[src/rtl/bcd_pkg.sv]
// rtl/bcd_pkg.sv - shared widths and state encodings for the BCD converter scheduler
package bcd_pkg;

    localparam int B_LEN   = 10;
    localparam int BCD_LEN = 16;

    localparam logic [BCD_LEN-1:0] BCD_ERR = '1;

    typedef enum logic [4:0] {
        S_IDLE  = 5'b00001,
        S_START = 5'b00010,
        S_WAIT  = 5'b00100,
        S_ABORT = 5'b01000,
        S_STORE = 5'b10000
    } state_t;

endpackage

[src/rtl/bcd_conv_scheduler_rr_pick.sv]
// rtl/bcd_conv_scheduler_rr_pick.sv - combinational round-robin picker over pending requests
module rr_pick #(
    parameter int N_CH = 4,
    parameter int CH_W = 2
) (
    input  logic [N_CH-1:0] pending,
    input  logic [CH_W-1:0] ptr,
    output logic [CH_W-1:0] grant,
    output logic            valid
);
    import bcd_pkg::*;

    logic [CH_W-1:0] idx;

    // Scan from the farthest offset down so the nearest set bit at/after ptr wins last
    always_comb begin
        grant = '0;
        valid = 1'b0;
        idx   = '0;
        for (int i = N_CH - 1; i >= 0; i--) begin
            idx = CH_W'((int'(ptr) + i) % N_CH);
            if (pending[idx]) begin
                grant = idx;
                valid = 1'b1;
            end
        end
    end

endmodule

[src/rtl/bcd_conv_scheduler.sv]
// rtl/bcd_conv_scheduler.sv - round-robin sharing of one binary-to-BCD converter between channels
module bcd_conv_scheduler #(
    parameter int N_CH    = 4,
    parameter int CH_W    = 2,
    parameter int B_LEN   = bcd_pkg::B_LEN,
    parameter int BCD_LEN = bcd_pkg::BCD_LEN,
    parameter int TIMEOUT = 255
) (
    input  logic                    clk,
    input  logic                    rst,
    input  logic [N_CH-1:0]         req,
    input  logic [N_CH*B_LEN-1:0]   bin_in,
    output logic [N_CH-1:0]         ack,
    output logic [N_CH*BCD_LEN-1:0] bcd_out,
    output logic [N_CH-1:0]         err,
    output logic                    conv_start,
    output logic [B_LEN-1:0]        conv_bin,
    input  logic                    conv_done,
    input  logic [BCD_LEN-1:0]      conv_bcd,
    output logic                    busy
);
    import bcd_pkg::*;

    localparam int TW = $clog2(TIMEOUT + 1);

    state_t               state, state_d;
    logic [CH_W-1:0]      gnt, g, ptr;
    logic                 gnt_vld;
    logic [N_CH-1:0]      pending, clr_mask;
    logic [BCD_LEN-1:0]   result;
    logic [TW-1:0]        timer;
    logic                 timed_out, storing;
    logic [B_LEN-1:0]     bin_arr [N_CH];
    logic [BCD_LEN-1:0]   bcd_reg [N_CH];

    for (genvar c = 0; c < N_CH; c++) begin : g_ch
        assign bin_arr[c]                       = bin_in[c*B_LEN +: B_LEN];
        assign bcd_out[c*BCD_LEN +: BCD_LEN]    = bcd_reg[c];
    end

    rr_pick #(
        .N_CH (N_CH),
        .CH_W (CH_W)
    ) u_pick (
        .pending (pending),
        .ptr     (ptr),
        .grant   (gnt),
        .valid   (gnt_vld)
    );

    assign busy      = (state != S_IDLE);
    assign timed_out = (timer == TW'(TIMEOUT - 1));
    assign storing   = (state == S_STORE) || (state == S_ABORT);

    // Next-state decision and the pending-clear mask for the channel being retired
    always_comb begin
        state_d  = state;
        clr_mask = '0;
        case (state)
            S_IDLE: begin
                if (gnt_vld) begin
                    state_d = (bin_arr[gnt] == '0) ? S_STORE : S_START;
                end
            end
            S_START: state_d = S_WAIT;
            S_WAIT: begin
                if (conv_done) begin
                    state_d = S_STORE;
                end else if (timed_out) begin
                    state_d = S_ABORT;
                end
            end
            S_STORE, S_ABORT: begin
                state_d     = S_IDLE;
                clr_mask[g] = 1'b1;
            end
            default: state_d = S_IDLE;
        endcase
    end

    // State register
    always_ff @(posedge clk) begin
        if (rst) begin
            state <= S_IDLE;
        end else begin
            state <= state_d;
        end
    end

    // Datapath: request latching, converter sequencing, result capture and per-channel outputs
    always_ff @(posedge clk) begin
        if (rst) begin
            pending    <= '0;
            ptr        <= '0;
            g          <= '0;
            result     <= '0;
            timer      <= '0;
            ack        <= '0;
            err        <= '0;
            conv_start <= 1'b0;
            conv_bin   <= '0;
            for (int c = 0; c < N_CH; c++) begin
                bcd_reg[c] <= '0;
            end
        end else begin
            ack        <= '0;
            conv_start <= 1'b0;
            // a new request in the clearing cycle keeps the channel pending
            pending    <= (pending & ~clr_mask) | req;
            case (state)
                S_IDLE: begin
                    if (gnt_vld) begin
                        g <= gnt;
                        // zero never starts the converter, so its result is known now
                        if (bin_arr[gnt] == '0) begin
                            result <= '0;
                        end else begin
                            conv_bin   <= bin_arr[gnt];
                            conv_start <= 1'b1;
                        end
                    end
                end
                S_START: timer <= '0;
                S_WAIT: begin
                    if (conv_done) begin
                        result <= conv_bcd;
                    end else if (timed_out) begin
                        result <= {BCD_LEN{1'b1}};
                        err[g] <= 1'b1;
                    end else begin
                        timer <= timer + TW'(1);
                    end
                end
                default: ;
            endcase
            if (storing) begin
                bcd_reg[g] <= result;
                ack[g]     <= 1'b1;
                ptr        <= (g == CH_W'(N_CH - 1)) ? '0 : g + CH_W'(1);
            end
        end
    end

endmodule

[config.mk]
export PLATFORM = asap7
export DESIGN_NAME = bcd_conv_scheduler
export DESIGN_NICKNAME = d
export VERILOG_FILES = /design/src/rtl/bcd_pkg.sv /design/src/rtl/bcd_conv_scheduler_rr_pick.sv /design/src/rtl/bcd_conv_scheduler.sv
export SDC_FILE = /design/constraint.sdc
export NUM_CORES = 1
export LEC_CHECK = 0
export BUFFER_PORTS_ARGS = -buffer_cell BUFx2_ASAP7_75t_R
export CORE_ASPECT_RATIO = 0.6
export CORE_UTILIZATION = 51
export CORNER = BC
export CTS_BUF_LIST = BUFx4_ASAP7_75t_R BUFx8_ASAP7_75t_R
export DETAILED_ROUTE_END_ITERATION = 16
export PLACE_DENSITY = 0.79
export RECOVER_POWER = 50
export SETUP_SLACK_MARGIN = 40.0
export SLEW_MARGIN = 20
export SYNTH_ARGS = -nofsm -noshare
export SYNTH_HDL_FRONTEND = slang
export SYNTH_SLANG_ARGS = --single-unit
[constraint.sdc]
# times in ps, capacitances in fF
create_clock -name clk -period 256 [get_ports clk]
set_input_delay 38.4 -clock clk [delete_from_list [all_inputs] [get_ports clk]]
set_output_delay 38.4 -clock clk [all_outputs]
set_load 1 [all_outputs]
Word-level counts from Yosys, hierarchy flattened:

Memories as Yosys holds them, arrays and structs flattened.
Cells that the tools add are included.

* bits in writable memories: 64
* memories: 1
* word-level logic and storage cells: 106
* output and inout port bits: 84
* register bits after elaboration: 56

* reduce and logical (&&, ||, !) cells: 15
* $add $sub $neg: 5
* bitwise operators: 10
* $lt $le $gt $ge: 7
* equality and inequality tests: 13
* mux-type cells: 45

Memory list
* bcd_reg: depth 4, bits a word 16, rd ports 4, clocked after Yosys merged registers in 0, write ports 4, RTL line bcd_conv_scheduler.sv:34 `logic [BCD_LEN-1:0] bcd_reg [N_CH];`

Operators with widths (count)
* 2-to-1 mux 16 bit: 5
* one-hot mux 16 bit (2 select lines): 1
* binary-select mux 10 bit (select 2 bit): 1
* 2-to-1 mux 10 bit: 2
* 2-to-1 mux 5 bit: 4
* 2-to-1 mux 1 bit: 16
* 2-to-1 mux 8 bit: 2
* one-hot mux 8 bit (2 select lines): 1
* OR reduction 16 bit: 1
* less-than comparator 2 x 3 -> 1 bit, second input constant: 5
* one-hot mux 5 bit (3 select lines): 1
* 2-to-1 mux 2 bit: 6
* zero test 10 bit: 1
* AND reduction 3 bit: 3
* adder 8 x 1 -> 8 bit, second input constant: 1
* binary-select mux 1 bit (select 2 bit): 4
* == test 8 bit, second input constant: 1
* != test 2 bit, second input constant: 4
* OR 4 bit: 2
* == test 5 x 1 -> 1 bit, second input constant: 1
* == test 5 x 2 -> 1 bit, second input constant: 1
* == test 5 x 3 -> 1 bit, second input constant: 1
* == test 5 x 4 -> 1 bit, second input constant: 1
* == test 5 bit, second input constant: 1
* 20 further kinds: 29

Longest topological paths before layout:

Gate-level depths: netlist of the first run.

* depth after elaboration: 15
* gate-level depth with buffers: 12
* depth with buffers taken out: 8

Cells and area by module:

From an unflattened synthesis of the first run, not the netlist that was laid out.

* cells, all modules: 600
* area, all modules: 82.844 um^2

By module, submodules not included
* bcd_conv_scheduler: cells each 586, area an instance 81.575 um^2, times used 1
* rr_pick: cells each 14, area an instance 1.268 um^2, times used 1

Worst setup path after synthesis of the first run:

Ideal clock, no wire load.

* kind: register to register
* start point: register ptr[1]
* end point: register result[14]
* data required time: 243.9 ps
* setup time: 12.1 ps
* path slack: -1.9 ps
* clock period less this slack: 257.9 ps
* stages on the path, launching flop included: 13
* data arrival time: 245.8 ps
* cell sequence: DFFHQNx1 -> BUFx6f -> AND2x4 -> AO21x1 -> AO221x1 -> BUFx6f -> AO211x2 -> AOI22x1 -> AND5x2 -> AO21x1 -> BUFx6f -> BUFx12f -> OAI22x1

* cells in the longest elaborated chain, start to end: 14

Ends and longest elaborated chain
* start: declaration: RTL line bcd_conv_scheduler.sv:27 `logic [CH_W-1:0] gnt, g, ptr;`
* start signal: assignment: RTL line bcd_conv_scheduler.sv:139 `ptr <= (g == CH_W'(N_CH - 1)) ? '0 : g + CH_W'(1);`
* adder 2 bit: RTL line bcd_conv_scheduler_rr_pick.sv:21 `idx = CH_W'((int'(ptr) + i) % N_CH);`
* binary-select mux 1 bit (select 2 bit): RTL line bcd_conv_scheduler_rr_pick.sv:22 `if (pending[idx]) begin`
* 2-to-1 mux 1 bit (not written as such): RTL line bcd_conv_scheduler_rr_pick.sv:22
* 2-to-1 mux 2 bit (4 in a row): RTL line bcd_conv_scheduler_rr_pick.sv:22
* inverter 2 -> 3 bit (not written as such): RTL line bcd_conv_scheduler.sv:115 `if (bin_arr[gnt] == '0) begin`
* binary-select mux 10 bit (select 2 bit): RTL line bcd_conv_scheduler.sv:115
* 2-to-1 mux 10 bit (not written as such) (2 in a row): RTL line bcd_conv_scheduler.sv:115
* zero test 10 bit: RTL line bcd_conv_scheduler.sv:115
* != test 2 bit (no line)
* AND reduction 4 bit (no line) *
* end signal: assignment: RTL line bcd_conv_scheduler.sv:126 `result <= conv_bcd;`
* end signal: assignment: RTL line bcd_conv_scheduler.sv:128 `result <= {BCD_LEN{1'b1}};`
* end: declaration: RTL line bcd_conv_scheduler.sv:30 `logic [BCD_LEN-1:0] result;`

Every way passes the cells marked *; elsewhere a longest branch is shown, timed or not. The select of a mux whose other input is x is not followed.
A chain may end at the register's enable or synchronous reset.

Worst setup path after layout of the first run:

Same ends and word-level chain as after synthesis.

==> flow_metrics.py, run 1 <==
metrics = {
    "logic_synthesis": {
        "yosys-top-cells-count": "INVx1, DFFHQNx1, OAI22x1",
        "ys_warn_count": 1,
        "async_reset_ff_share_pct": 0,
        "synthDistinctLibCells": 34,
        "synth_most_common_cell": "INVx1",
        "synth.area.top_cells": "DFFHQNx1, OAI22x1, INVx1",
        "ys_seq_area_share_pct": 41.0,
        "synth-seq-cells": 120,
        "synth_top_area_cell": "DFFHQNx1",
        "avgSynthCellArea_um2": 0.137,
        "syn-cell-area_um2": 85.3,
        "syn_nets": 687,
        "synth_top_area_share_pct": 41.0,
        "ys.flop_type": "DFFHQNx1",
        "syn_inst": 624,
    },
    "critical_path": {
        "cp.buffers_inverters": 3,
        "cp_common_cell": "BUFx6f",
        "cp_data_required_time_ps": 298,
        "reg2reg_depth": 10,
        "cp_top_family": "compound AO/OA/AOI/OAI gates",
        "worst_path_max_delay_cell": "DFFHQNx1",
        "criticalPathCategory": "reg -> reg",
        "cp_max_fo": 10,
        "worst-path-stages": 10,
        "cp_data_arrival_time_ps": 303,
        "cp-end-kind": "flip-flop",
        "crit_path_cell_trace": "BUFx3, AND3x1, AO221x1, BUFx6f, AO211x2, AOI22x1, AND5x2, AO21x2, BUFx6f, OAI22x1",
        "cpPeakStageDelay_ps": 48,
        "startpoint_type": "flip-flop",
    },
    "placement": {
        "io_buffers": 146,
        "place_hpwl_mm": 1.46,
        "dpl.cell_count": 812,
        "routabilityCongestion": 0.565,
    },
    "drt": {
        "first_iter_violations": 211,
        "wirelength_mm": 1.94,
        "first_pass_iters": 4,
        "antenna_left": 0,
        "vias": 6437,
        "vias_per_cell": 7.42,
        "routedWlPerCell_um": 2.24,
        "drc": 0,
    },
    "final_layout": {
        "syn_to_final_growth_pct": 21.5,
        "fin_nets": 846,
        "largest_reg_flops": 64,
        "finalNonFillerCells": 868,
        "drive_above_1_share_pct": 41.8,
        "antennaDiodeCount": 0,
    },
    "cts": {
        "clk_latency_ps": 57,
        "cts_sinks": 120,
        "clk_pin_slew_ps": 13,
        "htree_levels": 4,
        "numCtsBuffers": 17,
        "cts-root-buf": "BUFx4",
        "cts_tree": "built",
        "clockBufferDepth": 2,
    },
    "power_and_ir_drop": {
        "cellPowerDensity_nw_per_um2": 17300,
        "vdd_ir_drop_max_mv": 7.79,
        "power.leakage_nw": 63.8,
    },
    "global_route": {
        "grt_start_max_net_pins": 26,
        "grt_first_pass_wirelength_mm": 3.01,
        "grt_overflow_total": 0,
        "grt_pass1_vias": 6000,
        "grt_use_total_pct": 10.4,
    },
    "sta": {
        "drv_slew": 0,
        "finalHoldViolCount": 0,
        "tns_ps": -84.7,
        "worst_pin_slew_ps": 84.2,
        "fmax_ghz": 3.82,
        "fin_ws_ps": -5.51,
        "rsz0062_at_grt": "yes",
        "fin_worst_skew_ps": 4.23,
        "period_minus_slack_ps": 262,
        "period_share_pct": 102,
        "timing.slew.headroom_pct": 73.7,
        "setup_viol": 26,
    },
    "floorplanning": {
        "fp.coreArea_um2": 162,
        "die_w_um": 18.7,
        "die_area_um2": 225,
        "io_pins": 147,
        "die_h_um": 12.0,
        "initial_core_util_pct": 52.8,
        "floorplan.rows": 36,
    },
    "min_path": {
        "hold_class": "in -> reg",
        "hold_depth": 3,
    },
    "run": {
        "maxCapViolations": 0,
    },
    "run_status": {
        "violations": "setup timing",
        "outcome": "complete, but fails checks",
    },
}
==> layout make-up <==
class,count,area [um^2]
sequential,120,35.0
multi-input combinational,318,40.2
clock inverter,11,0.889
fill,766,58.0
timing repair buffer,204,16.6
clock buffer,21,3.46
tap,72,2.10
inverter,122,5.35
==> stage by stage <==
stage | hold WS, ps | cell area [um^2] | power, mW | worst slack, ps | utilization, %
2_1_floorplan | 34.5 | 85.6 | 1.05 | -1.00 | -
3_3_place_gp | 35.2 | 96.5 | 1.12 | -7.59 | 59.7
3_5_place_dp | 35.5 | 96.5 | 1.12 | -11.6 | 59.7
4_1_cts | 2.55 | 103 | 1.79 | -3.21 | 63.6
5_1_grt | 1.73 | 104 | 1.84 | -12.2 | 64.1
6_report | 6.23 | 104 | 1.79 | -5.51 | 64.1
==> cell usage in the layout (no fill, tap or decap), types with 2 or more instances in the layout <==
cell and n:
AND5x2 2, AND5x1 2, INVx2 3, AND3x1 19
AOI22x1 5, OA211x2 28, AND2x2 9, INVx3 4
AOI21x1 4, INVx4 3, BUFx4 3, BUFx8 18
INVx1 121, AO21x1 21, NOR2x1 24, XOR2x2 4
AO211x2 20, OR2x2 2, OA21x2 20, OR3x1 26
BUFx3 36, NAND2x1 24, DFFHQNx2 3, OAI22x1 64
BUFx6f 17, BUFx2 151, DFFHQNx1 117, OAI21x1 8
AOI221x1 21
==> what timing repair did <==
item,4_1_cts,5_1_grt
hold endpoints to repair,4,0
gates resized for setup,12,8
pin swaps,3,4
endpoints found under the setup margin,63,46
setup buffers,13,6
hold buffers,4,0
gates cloned,0,1
==> tightest hold or removal path, cell delays in order <==
cell and delay (ps):
BUFx2 10, BUFx2 12, AO21x1 14
==> path summary, 6_finish.rpt <==
kind / start / end / slack [ps]
min: req[0] / pending[0] / 6
max: ptr[1] / result[14] / -6
max reg2reg: ptr[1] / result[14] / -6
min reg2reg: bcd_reg[1][7] / bcd_reg[1][7] / 36
==> metal layers <==
layer  wire length [um]  global-route usage [%]  share of wire, %  vias to the layer above
M1                    -                       -                 -                     2446
M2                  771                    25.1                40                     3429
M3                  858                    19.0                44                      453
M4                  217                    3.49                11                      109
M5                   93                    3.57               4.8                        0
M6                    0                       0                 0                        0
M7                    0                       0                 0                        -
==> logic make-up (layout without fill, tap and decap cells) <==
| group | count (synthesis) | count (layout) | share of synthesized area (%) |
|---|---|---|---|
| compound gates | 197 | 197 | 33.3 |
| buf+inv | 186 | 358 | 12.4 |
| flops | 120 | 120 | 41.0 |
| xor+xnor | 4 | 4 | 0.752 |
| simple gates | 117 | 117 | 12.6 |
==> report_power, final <==
group / switching, mW / internal [mW]
clock: 0.300 / 0.368
sequential: 0.0275 / 0.757
combinational: 0.186 / 0.154
Power figures use the tool's default switching activity.
==> run 2: changes to the inputs <==
--- a/config.mk
+++ b/config.mk
@@ -14,6 +14,7 @@
 export PLACE_DENSITY = 0.79
 export RECOVER_POWER = 50
 export SETUP_SLACK_MARGIN = 40.0
+export SKIP_LAST_GASP = 1
 export SLEW_MARGIN = 20
 export SYNTH_ARGS = -nofsm -noshare
 export SYNTH_HDL_FRONTEND = slang
==> run 2 against run 1 <==
Against the previous run:
- the flow still finishes with violations (setup timing)
- clock-buffer cell count did not move
- routed wire length grew 0.15%
- setup slack lost 0.19 ps
- sequential power hardly changed
- critical path depth stayed put
- final area down 0.11%
- clock power barely moved
- sequential share of layout area barely moved
- first-iteration DRC count grew 18%
- non-clock buffer count unchanged
- clock skew is essentially flat
- hold slack got worse by 0.67 ps
==> flow_metrics.py, run 2 (synthesis results as in run 1) <==
metrics = {
    "run_status": {
        "outcome": "complete, but fails checks",
        "violations": "setup timing",
    },
    "placement": {
        "io_buffers": 146,
        "dpl.cell_count": 812,
        "routabilityCongestion": 0.565,
        "place_hpwl_mm": 1.46,
        "placed_cell_area_um2": 96.5,
        "pre_cts_ws_ps": -11.6,
    },
    "critical_path": {
        "cpPeakStageDelay_ps": 49,
        "critPathLaunch": "ptr[1]",
        "cp_top_family": "compound AO/OA/AOI/OAI gates",
        "criticalPathCategory": "reg -> reg",
        "r2r-end": "result[14]",
        "cp_common_cell": "BUFx6f",
        "cp.buffers_inverters": 3,
        "worst_path_max_delay_cell": "DFFHQNx1",
        "startpoint_type": "flip-flop",
        "reg2reg_slack_ps": -6,
        "cp_max_fo": 10,
        "crit_path_cell_trace": "BUFx3, AND3x1, AO221x1, BUFx6f, AO211x2, AOI22x1, AND5x2, AO21x2, BUFx6f, OAI22x1",
        "rr_startpoint": "ptr[1]",
        "cp_data_arrival_time_ps": 304,
        "cp-end-kind": "flip-flop",
        "cp_data_required_time_ps": 298,
        "reg2reg_depth": 10,
    },
    "global_route": {
        "grt_pass1_vias": 5992,
        "grt_use_total_pct": 10.4,
        "grt_start_max_net_pins": 26,
        "grt_first_pass_wirelength_mm": 3.01,
        "grt_overflow_total": 0,
    },
    "sta": {
        "period_share_pct": 102,
        "period_minus_slack_ps": 262,
        "tns_ps": -78.9,
        "timing.slew.headroom_pct": 73.1,
        "fmax_ghz": 3.82,
        "rsz0062_at_grt": "yes",
        "setup_viol": 26,
        "fin_worst_skew_ps": 4.21,
        "drv_slew": 0,
        "finalHoldViolCount": 0,
        "hold_slack_ps": 5.56,
        "worst_pin_slew_ps": 86.1,
        "fin_ws_ps": -5.70,
    },
    "floorplanning": {
        "initial_core_util_pct": 52.8,
        "fp.coreArea_um2": 162,
        "floorplan.rows": 36,
        "die_w_um": 18.7,
        "io_pins": 147,
        "die_h_um": 12.0,
        "die_area_um2": 225,
    },
    "power_and_ir_drop": {
        "p_total_mw": 1.79,
        "power.leakage_nw": 63.4,
        "vdd_ir_drop_max_mv": 7.79,
        "cellPowerDensity_nw_per_um2": 17300,
    },
    "final_layout": {
        "final_common_cell": "BUFx2",
        "fin_nets": 846,
        "antennaDiodeCount": 0,
        "final_cell_mix": "BUFx2, INVx1, DFFHQNx1",
        "largest_reg_flops": 64,
        "drive_above_1_share_pct": 41.8,
        "fin_util_pct": 64.0,
        "finalNonFillerCells": 868,
        "syn_to_final_growth_pct": 21.4,
        "stdcell_area_um2": 104,
    },
    "run": {
        "maxCapViolations": 0,
    },
    "cts": {
        "htree_levels": 4,
        "numCtsBuffers": 17,
        "cts_sinks": 120,
        "clk_pin_slew_ps": 13,
        "clockBufferDepth": 2,
        "cts-root-buf": "BUFx4",
        "cts_tree": "built",
        "clk_latency_ps": 57,
    },
    "min_path": {
        "hold_end": "result[15]",
        "hp-start": "rst",
        "hold_class": "in -> reg",
        "hold_depth": 2,
    },
    "drt": {
        "first_pass_iters": 4,
        "wirelength_mm": 1.94,
        "first_iter_violations": 250,
        "routedWlPerCell_um": 2.24,
        "vias": 6423,
        "vias_per_cell": 7.40,
        "drc": 0,
        "antenna_left": 0,
    },
}
## run 2: cell count changes in the layout (fill, tap and decap cells not counted)
cell	previous run	this run
BUFx3	36	38
BUFx6f	17	15
## run 2: cell type report
type,count,area [um^2]
inverter,122,5.35
timing repair buffer,204,16.5
clock inverter,11,0.889
tap,72,2.10
fill,768,58.1
multi-input combinational,318,40.2
clock buffer,21,3.46
sequential,120,35.0
## run 2: worst max-delay path by stage
stage                       end  slack, ps  cells after the start
floorplan            result[14]         -1                     12
global placement    conv_bin[3]         -8                     10
detailed placement  conv_bin[7]        -12                     10
CTS                 conv_bin[7]         -3                     10
global route        conv_bin[7]        -12                     10
finish               result[14]         -6                     10
## run 2: power by group
group	total [mW]	switching, mW	internal [mW]	leakage, nW
registers	0.785	0.0275	0.757	19.8
clock network	0.669	0.300	0.368	3.60
logic	0.341	0.187	0.154	40.0
total	1.79	0.515	1.28	63.4
## run 2: metal layers
metal | up-vias | part of all wire [%] | global-route usage (%) | routed length [um]
M7 | - | 0 | 0 | 0
M6 | 0 | 0 | 0 | 0
M5 | 0 | 4.8 | 3.57 | 93
M4 | 110 | 11 | 3.49 | 214
M3 | 449 | 44 | 19.0 | 864
M2 | 3418 | 40 | 25.0 | 771
M1 | 2446 | - | - | -
## run 2: repair_timing
item | in CTS | in global routing
pin swaps | 3 | 3
gates resized for setup | 12 | 6
endpoints found under the hold margin | 4 | 0
hold buffers | 4 | 0
gates cloned | 0 | 1
setup buffers | 13 | 6
setup endpoints to repair | 63 | 46
==> run 3: changes to the inputs <==
--- a/config.mk
+++ b/config.mk
@@ -7,11 +7,10 @@
 export LEC_CHECK = 0
 export BUFFER_PORTS_ARGS = -buffer_cell BUFx2_ASAP7_75t_R
 export CORE_ASPECT_RATIO = 0.6
-export CORE_UTILIZATION = 51
+export CORE_UTILIZATION = 50
 export CORNER = BC
-export CTS_BUF_LIST = BUFx4_ASAP7_75t_R BUFx8_ASAP7_75t_R
 export DETAILED_ROUTE_END_ITERATION = 16
-export PLACE_DENSITY = 0.79
+export PLACE_DENSITY = 0.78
 export RECOVER_POWER = 50
 export SETUP_SLACK_MARGIN = 40.0
 export SKIP_LAST_GASP = 1
==> run 3 against run 2 <==
Against the previous run:
- the run still ends with setup timing unresolved
- die area is 1.7% higher
- combinational power hardly changed
- final cell count is 0.46% higher
- total power is 20% higher
- critical endpoint is now conv_bin[8]
- highest routed layer unchanged
==> flow_metrics.py, run 3 (synthesis results as in run 1) <==
metrics = {
    "critical_path": {
        "criticalPathCategory": "reg -> reg",
        "cp_max_fo": 10,
        "reg2reg_slack_ps": -6,
        "cp_data_required_time_ps": 307,
        "cp-end-kind": "flip-flop",
        "cp.buffers_inverters": 2,
        "cp_data_arrival_time_ps": 312,
        "r2r-end": "conv_bin[8]",
        "cp_top_family": "compound AO/OA/AOI/OAI gates",
        "crit_path_cell_trace": "AND2x4, AO21x1, AO221x1, BUFx6f, AO211x2, AOI22x1, AND5x2, BUFx6f, OA211x2, AO21x1",
        "startpoint_type": "flip-flop",
        "worst_path_max_delay_cell": "DFFHQNx2",
        "cpPeakStageDelay_ps": 50,
        "reg2reg_depth": 10,
        "rr_startpoint": "pending[1]",
    },
    "sta": {
        "fmax_ghz": 3.82,
        "rsz0062_at_grt": "yes",
        "timing.slew.headroom_pct": 72.3,
        "period_minus_slack_ps": 262,
        "drv_slew": 0,
        "fin_ws_ps": -5.89,
        "hold_slack_ps": 2.43,
        "fin_worst_skew_ps": 4.65,
        "worst_pin_slew_ps": 88.6,
        "setup_viol": 26,
        "finalHoldViolCount": 0,
        "period_share_pct": 102,
    },
    "placement": {
        "placed_cell_area_um2": 96.5,
        "place_hpwl_mm": 1.45,
        "routabilityCongestion": 0.577,
        "io_buffers": 146,
    },
    "run": {
        "maxCapViolations": 0,
    },
    "cts": {
        "clockBufferDepth": 2,
        "cts_tree": "built",
        "numCtsBuffers": 17,
        "cts_sinks": 120,
        "clk_latency_ps": 62,
        "cts-root-buf": "BUFx4",
        "clk_pin_slew_ps": 11,
        "htree_levels": 4,
    },
    "global_route": {
        "grt_start_max_net_pins": 34,
        "grt_overflow_total": 0,
        "grt_use_total_pct": 10.3,
        "grt_first_pass_wirelength_mm": 3.06,
        "grt_pass1_vias": 6179,
    },
    "floorplanning": {
        "initial_core_util_pct": 50.8,
        "die_h_um": 12.1,
        "io_pins": 147,
        "die_area_um2": 229,
        "fp.coreArea_um2": 168,
        "die_w_um": 18.9,
        "floorplan.rows": 37,
    },
    "drt": {
        "drc": 0,
        "antenna_left": 0,
        "wirelength_mm": 1.98,
        "vias_per_cell": 7.45,
        "first_iter_violations": 136,
        "first_pass_iters": 5,
        "vias": 6494,
        "routedWlPerCell_um": 2.28,
    },
    "final_layout": {
        "final_common_cell": "BUFx2",
        "drive_above_1_share_pct": 42.1,
        "largest_reg_flops": 64,
        "antennaDiodeCount": 0,
        "fin_nets": 848,
        "syn_to_final_growth_pct": 24.4,
        "stdcell_area_um2": 106,
        "final_cell_mix": "BUFx2, INVx1, DFFHQNx1",
        "n_fill_cell": 802,
    },
    "run_status": {
        "outcome": "complete, but fails checks",
        "violations": "setup timing",
    },
    "power_and_ir_drop": {
        "seqPwrFrac_pct": 36.5,
        "clock_power_share_pct": 47.6,
        "pwr-share-comb_pct": 15.9,
        "p_total_mw": 2.15,
        "switching_share_pct": 24.8,
        "cellPowerDensity_nw_per_um2": 20300,
        "power.leakage_nw": 66.5,
        "switchingPower_mw": 0.533,
        "vdd_ir_drop_max_mv": 7.16,
        "p_int_mw": 1.62,
    },
    "min_path": {
        "hold_class": "in -> reg",
        "hp-start": "req[0]",
        "hold_end": "pending[0]",
        "hold_depth": 3,
    },
}
==> run 3: cell types whose count changed in the layout (fill, tap and decap cells not counted), moves of 2 or more <==
cell,change
AND3x1,-2
AND3x2,+2
BUFx10,+16
BUFx12,+4
BUFx2,+2
BUFx24,+4
BUFx4,-2
BUFx4f,+3
BUFx8,-18
INVx2,-3
INVx3,-2
INVx4,-3
==> run 3: metal layers <==
layer	vias up	wire (um)	track usage (%)
M6	0	0	0
M5	0	94	3.84
M7	-	0	0
M4	126	211	3.38
M3	464	897	19.3
M1	2450	-	-
M2	3454	781	24.2
==> run 3: how the worst max path moves through the flow <==
stage | from | end | cells past startpoint
2_1_floorplan | pending[1] | result[14] | 12
3_3_place_gp | pending[1] | result[12] | 10
3_5_place_dp | pending[1] | result[12] | 10
4_1_cts | pending[1] | conv_bin[8] | 10
5_1_grt | pending[1] | conv_bin[8] | 10
6_report | pending[1] | conv_bin[8] | 10
==> run 3: worst register-to-register path, stage by stage (launching register included) <==
cell	delay, ps
DFFHQNx2	50
AND2x4	20
AO21x1	18
AO221x1	25
BUFx6f	18
AO211x2	21
AOI22x1	12
AND5x2	37
BUFx6f	18
OA211x2	21
AO21x1	12
==> run 3: repair_timing <==
action / 4_1_cts / 5_1_grt
setup buffers: 15 / 6
setup endpoints to repair: 55 / 83
hold endpoints to repair: 4 / 0
pin swaps: 3 / 1
resized for setup: 11 / 10
gates cloned: 1 / 1
hold buffers: 4 / 0
==> run 3: power by group through the flow <==
stage                     registers [mW]  logic, mW  clock network (mW)
after floorplan                    0.796      0.254                   0
after global placement             0.807      0.308                   0
after detailed placement           0.808      0.313                   0
after CTS                          0.786      0.335                1.03
after global routing               0.787      0.356                1.05
final                              0.786      0.342                1.03
==> run 3: stage by stage <==
step	util [%]	setup WS, ps	cells	TNS, ps
after CTS	62.8	-4.29	865	-69.8
after detailed placement	57.5	-11.9	813	-286
final	63.3	-5.89	872	-109
after global placement	57.5	-6.63	813	-135
after global routing	63.3	-11.5	872	-267
after floorplan	-	-1.00	624	-9.43
==> run 3: final cells by class <==
type	count	area, um^2	share of cell area, %
Clock buffer	28	6.31	5.95
Clock inverter	4	0.350	0.330
Inverter	122	5.34	5.03
Multi-Input combinational cell	318	40.3	37.9
Sequential cell	120	35.0	33.0
Tap cell	74	2.16	2.03
Timing Repair Buffer	206	16.7	15.7
